**config.mk**
```make
export PLATFORM = ihp-sg13g2
export DESIGN_NAME = instr_fetch
export DESIGN_NICKNAME = d
export VERILOG_FILES = /design/src/rtl/instr_fetch_pkg.sv /design/src/rtl/instr_fetch_fifo.sv /design/src/rtl/instr_fetch.sv
export SDC_FILE = /design/constraint.sdc
export NUM_CORES = 1
export LEC_CHECK = 0
export BUFFER_PORTS_ARGS = -buffer_cell sg13g2_buf_2
export CAP_MARGIN = 5
export CORE_MARGIN = 22
export CORE_UTILIZATION = 40
export CTS_CLUSTER_DIAMETER = 100
export CTS_CLUSTER_SIZE = 6
export DETAILED_ROUTE_END_ITERATION = 10
export PLACE_DENSITY = 0.6
export SETUP_SLACK_MARGIN = 0.05
export SLEW_MARGIN = 20
export SYNTH_ARGS = -nofsm -noshare
export SYNTH_HDL_FRONTEND = slang
export SYNTH_SLANG_ARGS = --single-unit
```
**constraint.sdc**
```tcl
create_clock -name clock -period 3.4 [get_ports clock]
set_input_delay 0.17 -clock clock [delete_from_list [all_inputs] [get_ports clock]]
set_output_delay 0.17 -clock clock [all_outputs]
set_load 0.01 [all_outputs]
```
**src/rtl/instr_fetch_pkg.sv**
```systemverilog
// Shared types for the instruction fetch front end.
// Holds the fetch FSM states, the FIFO entry layout and PC helpers.
package instr_fetch_pkg;

    // Instruction word as handed to decode.
    typedef logic [31:0] instr_packet;

    typedef enum logic [1:0] {
        IDLE,
        RUN,
        FLUSH
    } fetch_state_t;

    localparam logic [31:0] FETCH_RESET_PC_DEFAULT = 32'h0000_0000;

    typedef struct packed {
        instr_packet instr;
        logic [31:0] pc;
    } fetch_entry_t;

    // Redirect targets are forced onto a word boundary.
    function automatic logic [31:0] word_align(input logic [31:0] pc);
        return {pc[31:2], 2'b00};
    endfunction

    // Sequential fetch step; wraps modulo 2^32.
    function automatic logic [31:0] pc_step(input logic [31:0] pc);
        return pc + 32'd4;
    endfunction

endpackage

```
**src/rtl/instr_fetch_fifo.sv**
```systemverilog
// Prefetch FIFO between memory responses and decode.
// The head entry is held in dedicated registers; flush beats push.
module fetch_fifo
    import instr_fetch_pkg::*;
#(
    parameter int DEPTH = 4,
    localparam int AW = $clog2(DEPTH),
    localparam int CW = AW + 1
) (
    input  logic         clock,
    input  logic         reset,
    input  logic         flush,
    input  logic         push,
    input  fetch_entry_t push_data,
    input  logic         pop,
    output logic         head_valid,
    output fetch_entry_t head_data,
    output logic [CW-1:0] count
);

    fetch_entry_t  mem [DEPTH];
    logic [AW-1:0] rd_ptr;
    logic [AW-1:0] wr_ptr;
    logic [AW-1:0] rd_ptr_n;
    logic [CW-1:0] count_n;
    logic          do_pop;
    logic          do_push;
    logic          head_valid_n;
    fetch_entry_t  head_data_n;

    assign do_pop  = pop & head_valid;
    assign do_push = push & ~flush;

    // Next occupancy and the entry that becomes the new head.
    always_comb begin
        rd_ptr_n     = do_pop ? rd_ptr + 1'b1 : rd_ptr;
        count_n      = count + CW'(do_push) - CW'(do_pop);
        head_valid_n = 1'b0;
        head_data_n  = head_data;
        if (flush) begin
            count_n      = '0;
            head_valid_n = 1'b0;
        end else if (count_n != '0) begin
            head_valid_n = 1'b1;
            // Nothing left in storage ahead of the push: it becomes head.
            if (count == CW'(do_pop)) begin
                head_data_n = push_data;
            end else begin
                head_data_n = mem[rd_ptr_n];
            end
        end
    end

    // Entry storage; only written, never cleared.
    always_ff @(posedge clock) begin
        if (do_push) begin
            mem[wr_ptr] <= push_data;
        end
    end

    // Pointers, occupancy and registered head.
    always_ff @(posedge clock or negedge reset) begin
        if (!reset) begin
            rd_ptr     <= '0;
            wr_ptr     <= '0;
            count      <= '0;
            head_valid <= 1'b0;
            head_data  <= '0;
        end else if (flush) begin
            rd_ptr     <= '0;
            wr_ptr     <= '0;
            count      <= '0;
            head_valid <= 1'b0;
        end else begin
            rd_ptr     <= rd_ptr_n;
            count      <= count_n;
            head_valid <= head_valid_n;
            head_data  <= head_data_n;
            if (do_push) begin
                wr_ptr <= wr_ptr + 1'b1;
            end
        end
    end

endmodule

```
**src/rtl/instr_fetch.sv**
```systemverilog
// RV32 fetch front end: sequential requests, prefetch FIFO, redirects.
// Optional macro FETCH_STARVE_CNT_EN adds the starve_count output.
module instr_fetch
    import instr_fetch_pkg::*;
#(
    parameter logic [31:0] RESET_PC     = FETCH_RESET_PC_DEFAULT,
    parameter int          FIFO_DEPTH   = 4,
    parameter int          MAX_INFLIGHT = 2
) (
    input  logic        clock,
    input  logic        reset,
    input  logic        redirect_valid,
    input  logic [31:0] redirect_pc,
    output logic        mem_req_valid,
    input  logic        mem_req_ready,
    output logic [31:0] mem_req_addr,
    input  logic        mem_rsp_valid,
    input  logic [31:0] mem_rsp_data,
    output logic        instr_valid,
    input  logic        instr_ready,
    output instr_packet instr,
    output logic [31:0] instr_pc
`ifdef FETCH_STARVE_CNT_EN
    ,
    output logic [31:0] starve_count
`endif
);

    localparam int CW = $clog2(FIFO_DEPTH) + 1;
    localparam int WW = CW + 1;

    fetch_state_t  state;
    fetch_state_t  state_n;
    logic [31:0]   fetch_pc;
    logic [31:0]   rsp_pc;
    logic [31:0]   target_pc;
    logic [CW-1:0] inflight;
    logic [CW-1:0] inflight_n;
    logic [CW-1:0] drop_cnt;
    logic [CW-1:0] drop_cnt_n;
    logic [CW-1:0] fifo_count;
    logic [CW-1:0] occ_n;
    logic          redirect_take;
    logic          req_fire;
    logic          pop_fire;
    logic          rsp_push;
    logic          req_valid_n;
    fetch_entry_t  rsp_entry;
    fetch_entry_t  head_entry;

    assign redirect_take = redirect_valid & (state != IDLE);
    assign req_fire      = mem_req_valid & mem_req_ready;
    assign pop_fire      = instr_valid & instr_ready;
    assign target_pc     = word_align(redirect_pc);
    assign mem_req_addr  = fetch_pc;

    // Stale words and words racing a redirect never reach the FIFO.
    assign rsp_push = mem_rsp_valid & (drop_cnt == '0) & ~redirect_take;

    assign inflight_n = inflight + CW'(req_fire) - CW'(mem_rsp_valid);

    assign occ_n = redirect_take ? '0
                 : fifo_count + CW'(rsp_push) - CW'(pop_fire);

    assign rsp_entry.instr = mem_rsp_data;
    assign rsp_entry.pc    = rsp_pc;

    assign instr    = head_entry.instr;
    assign instr_pc = head_entry.pc;

    // Words still owed by memory that belong to the old path.
    always_comb begin
        drop_cnt_n = drop_cnt;
        if (redirect_take) begin
            drop_cnt_n = inflight_n;
        end else if (mem_rsp_valid && drop_cnt != '0) begin
            drop_cnt_n = drop_cnt - 1'b1;
        end
    end

    // Next FSM state; FLUSH lasts while stale words are owed.
    always_comb begin
        state_n = state;
        unique case (state)
            IDLE:       state_n = RUN;
            RUN, FLUSH: state_n = (drop_cnt_n != '0) ? FLUSH : RUN;
            default:    state_n = IDLE;
        endcase
    end

    // Credit check: every issued request must have a FIFO slot.
    always_comb begin
        req_valid_n = 1'b0;
        if (state_n == RUN) begin
            req_valid_n = ((WW'(inflight_n) + WW'(occ_n)) < WW'(FIFO_DEPTH))
                        && (inflight_n < CW'(MAX_INFLIGHT));
        end
    end

    // FSM with registered request valid.
    always_ff @(posedge clock or negedge reset) begin
        if (!reset) begin
            state         <= IDLE;
            mem_req_valid <= 1'b0;
        end else begin
            state         <= state_n;
            mem_req_valid <= req_valid_n;
        end
    end

    // Fetch/response PCs and outstanding-request bookkeeping.
    always_ff @(posedge clock or negedge reset) begin
        if (!reset) begin
            fetch_pc <= RESET_PC;
            rsp_pc   <= RESET_PC;
            inflight <= '0;
            drop_cnt <= '0;
        end else begin
            inflight <= inflight_n;
            drop_cnt <= drop_cnt_n;
            if (redirect_take) begin
                fetch_pc <= target_pc;
                rsp_pc   <= target_pc;
            end else begin
                if (req_fire) begin
                    fetch_pc <= pc_step(fetch_pc);
                end
                if (rsp_push) begin
                    rsp_pc <= pc_step(rsp_pc);
                end
            end
        end
    end

    fetch_fifo #(
        .DEPTH(FIFO_DEPTH)
    ) u_fifo (
        .clock     (clock),
        .reset     (reset),
        .flush     (redirect_take),
        .push      (rsp_push),
        .push_data (rsp_entry),
        .pop       (instr_ready),
        .head_valid(instr_valid),
        .head_data (head_entry),
        .count     (fifo_count)
    );

`ifdef FETCH_STARVE_CNT_EN
    // Saturating count of RUN cycles with nothing for decode.
    always_ff @(posedge clock or negedge reset) begin
        if (!reset) begin
            starve_count <= '0;
        end else if (state == RUN && !instr_valid && !redirect_valid
                     && starve_count != 32'hFFFF_FFFF) begin
            starve_count <= starve_count + 32'd1;
        end
    end
`endif

endmodule
```
==> out/qor.yml, run 1 <==
yosys:
  synth_seq_area_share_pct: 55.37
  syn_area_sq_um: 34240
  yosys_warnings: 1
  yosysUniqueCellTypes: 33
  synth_seq_cells: 387
  syn_area_per_cell_sq_um: 20.53
  synth_cells: 1668
finish:
  multi_input_area_sq_um: 13220
  mostFrequentLayoutCells: "dfrbpq_1, mux2_1, tiehi"
  layout_commonest_cell: "dfrbpq_1"
  regArea_sq_um: 18960
  area_growth_pct: 20.84
  diodes: 0
  nets: 2219
  final_layout_size_suffix_gt1_share_pct: 12.62
  num-fill-cells: 4685
power_and_ir_drop:
  power_density_nw_per_um2: 489.2
  p_leak_nw: 3034
  peakVddDrop_mv: 5.284
  totalPowerFinal_mw: 20.24
timing:
  clock_skew_ns: 0.007126
  fin_crit_ns: 2.364
  timing_worst_slew_pin_value_ns: 0.7961
  fmax_mhz: 423.1
  drv_slew: 0
  hold_viol_final: 0
  period_share_pct: 69.52
  setup_tns_ns: 0
  grt_setup_unrepaired: "false"
  finalSetupViolations: 0
  max_slew_margin_pct: 68.25
  drv_fanout: 1
global_route:
  grtUsagemetal2_pct: 15.72
  grt_pass1_vias: 13494
  use_metal3_pct: 12.45
  grt_max_degree: 17
  grt_use_total_pct: 6.977
  metal4_usage_pct: 0.01890
  overflow: 0
  antenna_found_initial: 0
  busiest_layer: "Metal2"
  grt_pass1_wl_mm: 93.25
die:
  rows: 77
  coreArea_sq_um: 85080
  io_pins: 168
  fp.dieW_um: 336.6
  tap_cells: 0
  fp.dieH_um: 336.6
  die-area_sq_um: 113300
  start_util_pct: 40.24
setup_path:
  path_buf_inv: 2
  crit_fanout: 8
  critical_path.top_delay_family: "simple AND/OR/NAND/NOR gates"
  crit_path_top_delay_cell: "nor3_1"
  startpoint_type: "register"
  required_ns: 3.60
  max_stage_delay_ns: 0.61
  path_cells: "nor2b_1, a21oi_2, a22oi_1, nor2b_1, nor3_1, buf_1, buf_1, mux2_1"
  worstPathArrival_ns: 2.56
  critPathKind: "register to register"
  cp-end-kind: "register"
  setup.worst_path.start: "drop_cnt[0]"
  r2r_slack_ns: 1.04
  r2r-start: "drop_cnt[0]"
clock_tree:
  holdBufCountCts: 9
  clockBufferDepth: 3
  post-cts-setup-buffers: 0
  cts_resized: 0
  htreeDepth: 4
  cts_sinks: 387
  clkLatencyLatePin_ns: 0.32
  root_buffer: "buf_16"
  clk_pin_slew_worst_paths_ns: 0.02
  cts_tree: "done"
  numCtsBuffers: 82
placed_design:
  port_buffers: 161
  gp_congestion: 0.5099
  dp_hpwl_mm: 45.68
outcome:
  violations: "fanout limit"
  status: "finished, violations left"
detailed_routing:
  wirelength_mm: 60.59
  drc_errors: 0
  dr.first_iter.drc_count: 329
  routed_via_density: 5.654
  vias: 12230
  first_pass_iters: 4
  drtAntennaViolNets: 0
  wl_per_cell_um: 28.01
min_path:
  min_from: "redirect_pc[24]"
  hp-class: "input port to register"
job:
  max-cap-violations: 0
kinds of logic (layout without fill, tap and decap cells):
family,count (synthesis),after routing,share of synthesized area (%)
xor gates and xnor gates,63,63,2.671
and+or+nand+nor,359,359,8.897
DFF,387,387,55.37
other,2,252,0.04239
muxes,364,364,19.29
buffers and inverters,208,453,5.983
AOI/OAI and AO/OA,285,285,7.747
path summary, 6_finish.rpt:
path                                             end  cells past startpoint
worst max-delay path            u_fifo.head_data[23]                      8
worst min-delay path                mem_req_addr[24]                      3
worst max register to register  u_fifo.head_data[23]                      8
worst min register to register      u_fifo.mem[1][6]                      2
max in group asynchronous                 rsp_pc[27]                      5
min in group asynchronous       u_fifo.head_data[49]                      2
Yosys cell counts:
| cell type | n | share of area, % |
|---|---|---|
| buf_8 | 20 | 1.4 |
| nor2_1 | 110 | 2.3 |
| nand2b_1 | 4 | 0.11 |
| inv_1 | 12 | 0.19 |
| a221oi_1 | 1 | 0.042 |
| nand3_1 | 18 | 0.48 |
| dfrbpq_1 | 387 | 55 |
| a21o_1 | 11 | 0.41 |
| nand4_1 | 19 | 0.60 |
| buf_2 | 49 | 1.3 |
| a21oi_2 | 2 | 0.085 |
| tiehi | 1 | 0.021 |
| and3_1 | 6 | 0.22 |
| nand2_1 | 89 | 1.9 |
| nor2_2 | 2 | 0.064 |
| or3_1 | 1 | 0.037 |
| buf_4 | 20 | 0.85 |
| nand3b_1 | 1 | 0.037 |
| o21ai_1 | 81 | 2.1 |
| nor4_1 | 1 | 0.032 |
| buf_1 | 107 | 2.3 |
| xor2_1 | 37 | 1.6 |
| nor3_1 | 8 | 0.21 |
| and4_1 | 8 | 0.34 |
| tielo | 1 | 0.021 |
| xnor2_1 | 26 | 1.1 |
| a22oi_1 | 6 | 0.19 |
| and2_1 | 18 | 0.48 |
| or2_1 | 3 | 0.079 |
| a21oi_1 | 184 | 4.9 |
| nor2b_1 | 68 | 1.8 |
| mux2_1 | 364 | 19 |
| nor4_2 | 3 | 0.19 |
metrics by stage:
| stage | hold slack, ns | area (sq um) | instances | utilization (%) | worst slack (ns) |
|---|---|---|---|---|---|
| floorplan | 0.2605 | 36050 | 1918 | - | 1.994 |
| global placement | 0.2718 | 36810 | 2056 | 43.26 | 0.8778 |
| detailed placement | 0.2765 | 36810 | 2056 | 43.26 | 0.8218 |
| CTS | 0.004915 | 41380 | 2163 | 48.63 | 0.9511 |
| global route | 0.01915 | 41380 | 2163 | 48.63 | 0.7905 |
| finish | 0.04674 | 41380 | 2163 | 48.63 | 1.036 |
flip-flops by register name, indices dropped and copies added, names as in the netlist, 2 cells and up:
register / count
drop_cnt: 3
inflight: 3
mem_req_addr: 30
rsp_pc: 30
state: 2
u_fifo.count: 3
u_fifo.head_data: 62
u_fifo.mem: 248
u_fifo.rd_ptr: 2
u_fifo.wr_ptr: 2
worst reg2reg max path, stage by stage (launching register included):
cell	delay, ns
dfrbpq_1	0.18
nor2b_1	0.25
a21oi_2	0.17
a22oi_1	0.10
nor2b_1	0.05
nor3_1	0.61
buf_1	0.39
buf_1	0.28
mux2_1	0.21
per-layer routing:
| layer | wire (um) | share of wire (%) |
|---|---|---|
| Metal4 | 296 | 0.49 |
| Metal5 | 17 | 0.028 |
| Metal3 | 29330 | 48 |
| Metal2 | 30950 | 51 |
power breakdown:
| part | switching, mW | total [mW] | internal, mW |
|---|---|---|---|
| Combinational | 2.35 | 4.91 | 2.56 |
| Sequential | 0.832 | 9.53 | 8.70 |
| Clock | 1.64 | 5.80 | 4.15 |
final cells by class:
| type | count | share of cell area (%) |
|---|---|---|
| Multi-Input combinational cell | 1071 | 31.95 |
| Sequential cell | 387 | 45.82 |
| Clock buffer | 98 | 10.69 |
| Timing Repair Buffer | 343 | 6.964 |
| Inverter | 12 | 0.1579 |
| Tie cell | 252 | 4.420 |
(Power assumes the default switching activity.)
==> run 2: changes to the inputs <==
--- a/config.mk
+++ b/config.mk
@@ -12,7 +12,7 @@
 export CTS_CLUSTER_DIAMETER = 100
 export CTS_CLUSTER_SIZE = 6
 export DETAILED_ROUTE_END_ITERATION = 10
-export PLACE_DENSITY = 0.6
+export PLACE_DENSITY = 0.62
 export SETUP_SLACK_MARGIN = 0.05
 export SLEW_MARGIN = 20
 export SYNTH_ARGS = -nofsm -noshare
==> constraint.sdc (replaced) <==
create_clock -name clock -period 2.1 [get_ports clock]
set_input_delay 0.105 -clock clock [delete_from_list [all_inputs] [get_ports clock]]
set_output_delay 0.105 -clock clock [all_outputs]
set_load 0.01 [all_outputs]
==> out/qor.yml, run 2 (synthesis results as in run 1) <==
die:
  fp.dieH_um: 336.6
  tap_cells: 0
  coreArea_sq_um: 85080
  fp.dieW_um: 336.6
  rows: 77
  start_util_pct: 40.24
  die-area_sq_um: 113300
  io_pins: 168
detailed_routing:
  drc_errors: 0
  metal4_length_um: 496
  dr.first_iter.drc_count: 436
  routed_via_density: 5.626
  wl_per_cell_um: 28.03
  first_pass_iters: 4
  vias: 12618
  drtAntennaViolNets: 0
  wirelength_mm: 62.87
  wl_metal3_mm: 29.71
  wl_metal2_mm: 32.67
clock_tree:
  post-cts-setup-buffers: 0
  clk_pin_slew_worst_paths_ns: 0.02
  clkLatencyLatePin_ns: 0.33
  htreeDepth: 4
  holdBufCountCts: 61
  cts_sinks: 387
  cts_resized: 0
  numCtsBuffers: 83
  clockBufferDepth: 3
  root_buffer: "buf_16"
  cts_tree: "done"
power_and_ir_drop:
  peakVddDrop_mv: 11.46
  totalPowerFinal_mw: 33.28
  power_density_nw_per_um2: 780.5
  p_leak_nw: 2989
placed_design:
  dp_slack_ns: 0.1967
  dp_hpwl_mm: 47.04
  port_buffers: 161
  dp_cells: 2080
  gp_congestion: 0.5115
finish:
  final_layout_size_suffix_gt1_share_pct: 13.55
  largest_register_ffs: 248
  reg_top3: "u_fifo.mem: 248 flops, u_fifo.head_data: 62 flops"
  nets: 2297
  mostFrequentLayoutCells: "dfrbpq_1, mux2_1, tiehi"
  stdcell_count: 2243
  layout_commonest_cell: "dfrbpq_1"
  top_register: "u_fifo.mem"
  diodes: 0
  area_growth_pct: 24.55
timing:
  drv_fanout: 1
  timing_worst_slew_pin_value_ns: 0.4833
  clock_skew_ns: 0.01115
  grt_setup_unrepaired: "false"
  fmax_mhz: 565.6
  drv_slew: 0
  period_share_pct: 84.19
  max_slew_margin_pct: 80.73
  hold_viol_final: 0
  worst_slack_ns: 0.3320
  setup_tns_ns: 0
  fin_crit_ns: 1.768
  finalSetupViolations: 0
global_route:
  grt_pass1_wl_mm: 95.72
  grt_pass1_vias: 13754
  overflow: 0
  antenna_found_initial: 0
  grt_use_total_pct: 7.251
  grt_max_degree: 17
min_path:
  hp-class: "input port to register"
setup_path:
  critPathKind: "register to register"
  worstPathArrival_ns: 1.96
  cp-end-kind: "register"
  required_ns: 2.30
  startpoint_type: "register"
  crit_fanout: 8
job:
  max-cap-violations: 0
outcome:
  violations: "fanout limit"
  status: "finished, violations left"
[run 2: cell count changes in the layout (fill, tap and decap cells not counted)]
cell           delta
dlygate4sd3_1    +53
buf_2            +18
buf_8             +8
buf_1             -4
inv_2             +3
buf_16            +1
buf_4             +1
[run 2: layout make-up]
type                       instances  area, sq um
clock buffer                      98         4424
multi-input combinational       1071        13220
fill                            4596        42440
timing repair buffer             420         4130
sequential                       387        18960
clock inverter                     3        21.77
inverter                          12        65.32
tie                              252         1829
[run 2: report_power, final]
part           total (mW)  internal (mW)  switching [mW]
clock                9.40           6.73            2.68
combinational        8.45           4.49            3.96
sequential           15.4           14.1            1.34
[run 2: per-stage QoR]
step	hold WS, ns	util [%]	instance area, sq um
6_report	0.08290	50.12	42650
3_5_place_dp	0.2740	43.71	37190
3_3_place_gp	0.2697	43.71	37190
2_1_floorplan	0.2020	-	36050
4_1_cts	0.0005903	50.10	42630
5_1_grt	0.03667	50.12	42650
[run 2: final timing paths]
path	start	endpoint	slack (ns)	cells past startpoint
worst min register to register	u_fifo.mem[1][11]	u_fifo.mem[1][11]	0.28	2
worst max register to register	drop_cnt[0]	u_fifo.head_data[55]	0.33	9
worst min-delay path	redirect_valid	drop_cnt[2]	0.08	3
min in group asynchronous	reset	u_fifo.head_data[62]	0.29	2
max in group asynchronous	reset	u_fifo.head_data[21]	1.34	4
worst max-delay path	drop_cnt[0]	u_fifo.head_data[55]	0.33	9
[run 2: critical path, cell delays in order (launching register included)]
cell and delay, ns:
dfrbpq_1 0.18, nor2b_1 0.15, buf_1 0.17, a21oi_2 0.11, a22oi_1 0.09, nor2b_1 0.05, nor3_1 0.23, buf_2 0.21
buf_1 0.24, mux2_1 0.21
[run 2: metal layers]
layer   track usage, %  part of all wire [%]
Metal2           16.83                    52
Metal3           12.57                    47
Metal4               0                  0.79
Metal5               0                     0
==> run 3: changes to the inputs <==
--- a/config.mk
+++ b/config.mk
@@ -12,7 +12,7 @@
 export CTS_CLUSTER_DIAMETER = 100
 export CTS_CLUSTER_SIZE = 6
 export DETAILED_ROUTE_END_ITERATION = 10
-export PLACE_DENSITY = 0.62
+export PLACE_DENSITY = 0.6
 export SETUP_SLACK_MARGIN = 0.05
 export SLEW_MARGIN = 20
 export SYNTH_ARGS = -nofsm -noshare
==> constraint.sdc (replaced) <==
create_clock -name clock -period 1.7 [get_ports clock]
set_input_delay 0.085 -clock clock [delete_from_list [all_inputs] [get_ports clock]]
set_output_delay 0.085 -clock clock [all_outputs]
set_load 0.01 [all_outputs]
==> out/qor.yml, run 3 (synthesis results as in run 1) <==
die:
  fp.dieW_um: 336.6
  coreArea_sq_um: 85080
  fp.dieH_um: 336.6
  io_pins: 168
  rows: 77
  die-area_sq_um: 113300
  start_util_pct: 40.24
  tap_cells: 0
setup_path:
  worstPathArrival_ns: 1.73
  reg2reg_depth: 8
  crit_fanout: 8
  crit_end: "rsp_pc[21]"
  setup.worst_path.start: "drop_cnt[0]"
  critPathKind: "register to register"
  required_ns: 1.90
  r2r_slack_ns: 0.17
  r2r-end: "rsp_pc[21]"
  r2r-start: "drop_cnt[0]"
  startpoint_type: "register"
  cp-end-kind: "register"
finish:
  mostFrequentLayoutCells: "dfrbpq_1, mux2_1, tiehi"
  layout_commonest_cell: "dfrbpq_1"
  reg_top3: "u_fifo.mem: 248 flops, u_fifo.head_data: 62 flops"
  area_growth_pct: 25.91
  num-fill-cells: 4577
  nets: 2316
  largest_register_ffs: 248
  diodes: 0
  stdcell_count: 2260
  top_register: "u_fifo.mem"
  final_layout_size_suffix_gt1_share_pct: 14.91
  finish.utilization_pct: 50.67
timing:
  finalSetupViolations: 0
  setup_tns_ns: 0
  worst_slack_ns: 0.1697
  drv_fanout: 1
  clock_skew_ns: 0.01207
  hold_viol_final: 0
  grt_setup_unrepaired: "false"
  timing_worst_slew_pin_value_ns: 0.2760
  drv_slew: 0
  max_slew_margin_pct: 88.99
  period_share_pct: 90.02
  fin_crit_ns: 1.530
  fmax_mhz: 653.5
global_route:
  grt_pass1_wl_mm: 95.64
  grt_max_degree: 17
  overflow: 0
  grt_pass1_vias: 13936
  grt_use_total_pct: 7.165
  antenna_found_initial: 0
clock_tree:
  htreeDepth: 4
  root_buffer: "buf_16"
  cts_sinks: 387
  clockBufferDepth: 3
  cts_tree: "done"
  numCtsBuffers: 82
  clkLatencyLatePin_ns: 0.33
  clk_pin_slew_worst_paths_ns: 0.02
detailed_routing:
  drc_errors: 0
  wirelength_mm: 61.86
  dr.first_iter.drc_count: 387
  drtAntennaViolNets: 0
  vias: 12644
  first_pass_iters: 4
  wl_per_cell_um: 27.37
  routed_via_density: 5.595
placed_design:
  dp_slack_ns: 0.04394
  dp_hpwl_mm: 47.11
  gp_congestion: 0.5109
  dp_cells: 2100
  port_buffers: 161
min_path:
  hp-class: "input port to register"
power_and_ir_drop:
  power_density_nw_per_um2: 958.5
  p_leak_nw: 2971
  peakVddDrop_mv: 18.35
job:
  max-cap-violations: 0
outcome:
  violations: "fanout limit"
  status: "finished, violations left"
==> run 3: cell types whose count changed in the layout (fill, tap and decap cells not counted) <==
| cell | previous run | this run |
|---|---|---|
| buf_16 | 98 | 99 |
| buf_2 | 185 | 196 |
| nor3_2 | 0 | 1 |
| inv_2 | 3 | 0 |
| buf_1 | 162 | 147 |
| nor3_1 | 8 | 7 |
| buf_8 | 9 | 21 |
| buf_4 | 2 | 13 |
==> run 3: repair_timing <==
item / CTS / global route
gates resized for setup: 0 / 2
setup endpoints to repair: 0 / 40
setup buffers: 0 / 0
hold endpoints to repair: 188 / 0
hold buffers: 62 / 0
==> run 3: how the worst min path moves through the flow <==
stage,from,endpoint,slack [ns],depth (start not counted)
2_1_floorplan,reset,drop_cnt[0],0.18,0
3_3_place_gp,u_fifo.mem[1][13],u_fifo.mem[1][13],0.27,2
3_5_place_dp,u_fifo.mem[1][11],u_fifo.mem[1][11],0.28,2
4_1_cts,redirect_valid,drop_cnt[2],0.02,3
5_1_grt,mem_req_ready,mem_req_addr[3],0.04,4
6_report,redirect_valid,drop_cnt[2],0.07,3
==> run 3: layout make-up <==
cell class / instances / area (sq um) / share of cell area (%)
clock buffer: 98 / 4424 / 10.26
inverter: 12 / 65.32 / 0.1515
multi-input combinational: 1071 / 13230 / 30.68
sequential: 387 / 18960 / 43.98
tie: 252 / 1829 / 4.242
timing repair buffer: 440 / 4609 / 10.69
==> run 3: worst max-delay path: stages (launching register included) <==
cell	delay [ns]
dfrbpq_1	0.18
nor2b_1	0.21
nand4_1	0.23
nor4_2	0.19
buf_8	0.13
buf_2	0.11
nand4_1	0.14
xor2_1	0.13
a21oi_1	0.08
==> run 3: through the flow <==
step                      cell area [sq um]  hold WS (ns)  power [mW]
after floorplan                       36050        0.1820       26.26
after global placement                37670        0.2700       29.68
after detailed placement              37670        0.2762       29.91
after CTS                             43100       0.02077       41.68
after global routing                  43110       0.04248       43.33
final                                 43110       0.06597       41.32
==> run 3: where the power goes <==
group          internal (mW)  switching, mW
logic                   5.81           5.02
registers               17.4           1.52
clock network           8.30           3.27
total                   31.5           9.81
==> run 3: metal layers <==
layer / vias to the layer above / global-route usage, % / wire, um
Metal5: - / 0 / 0
Metal4: 0 / 0 / 190
Metal2: 5664 / 16.42 / 32070
Metal1: 6930 / - / -
Metal3: 50 / 12.59 / 29590
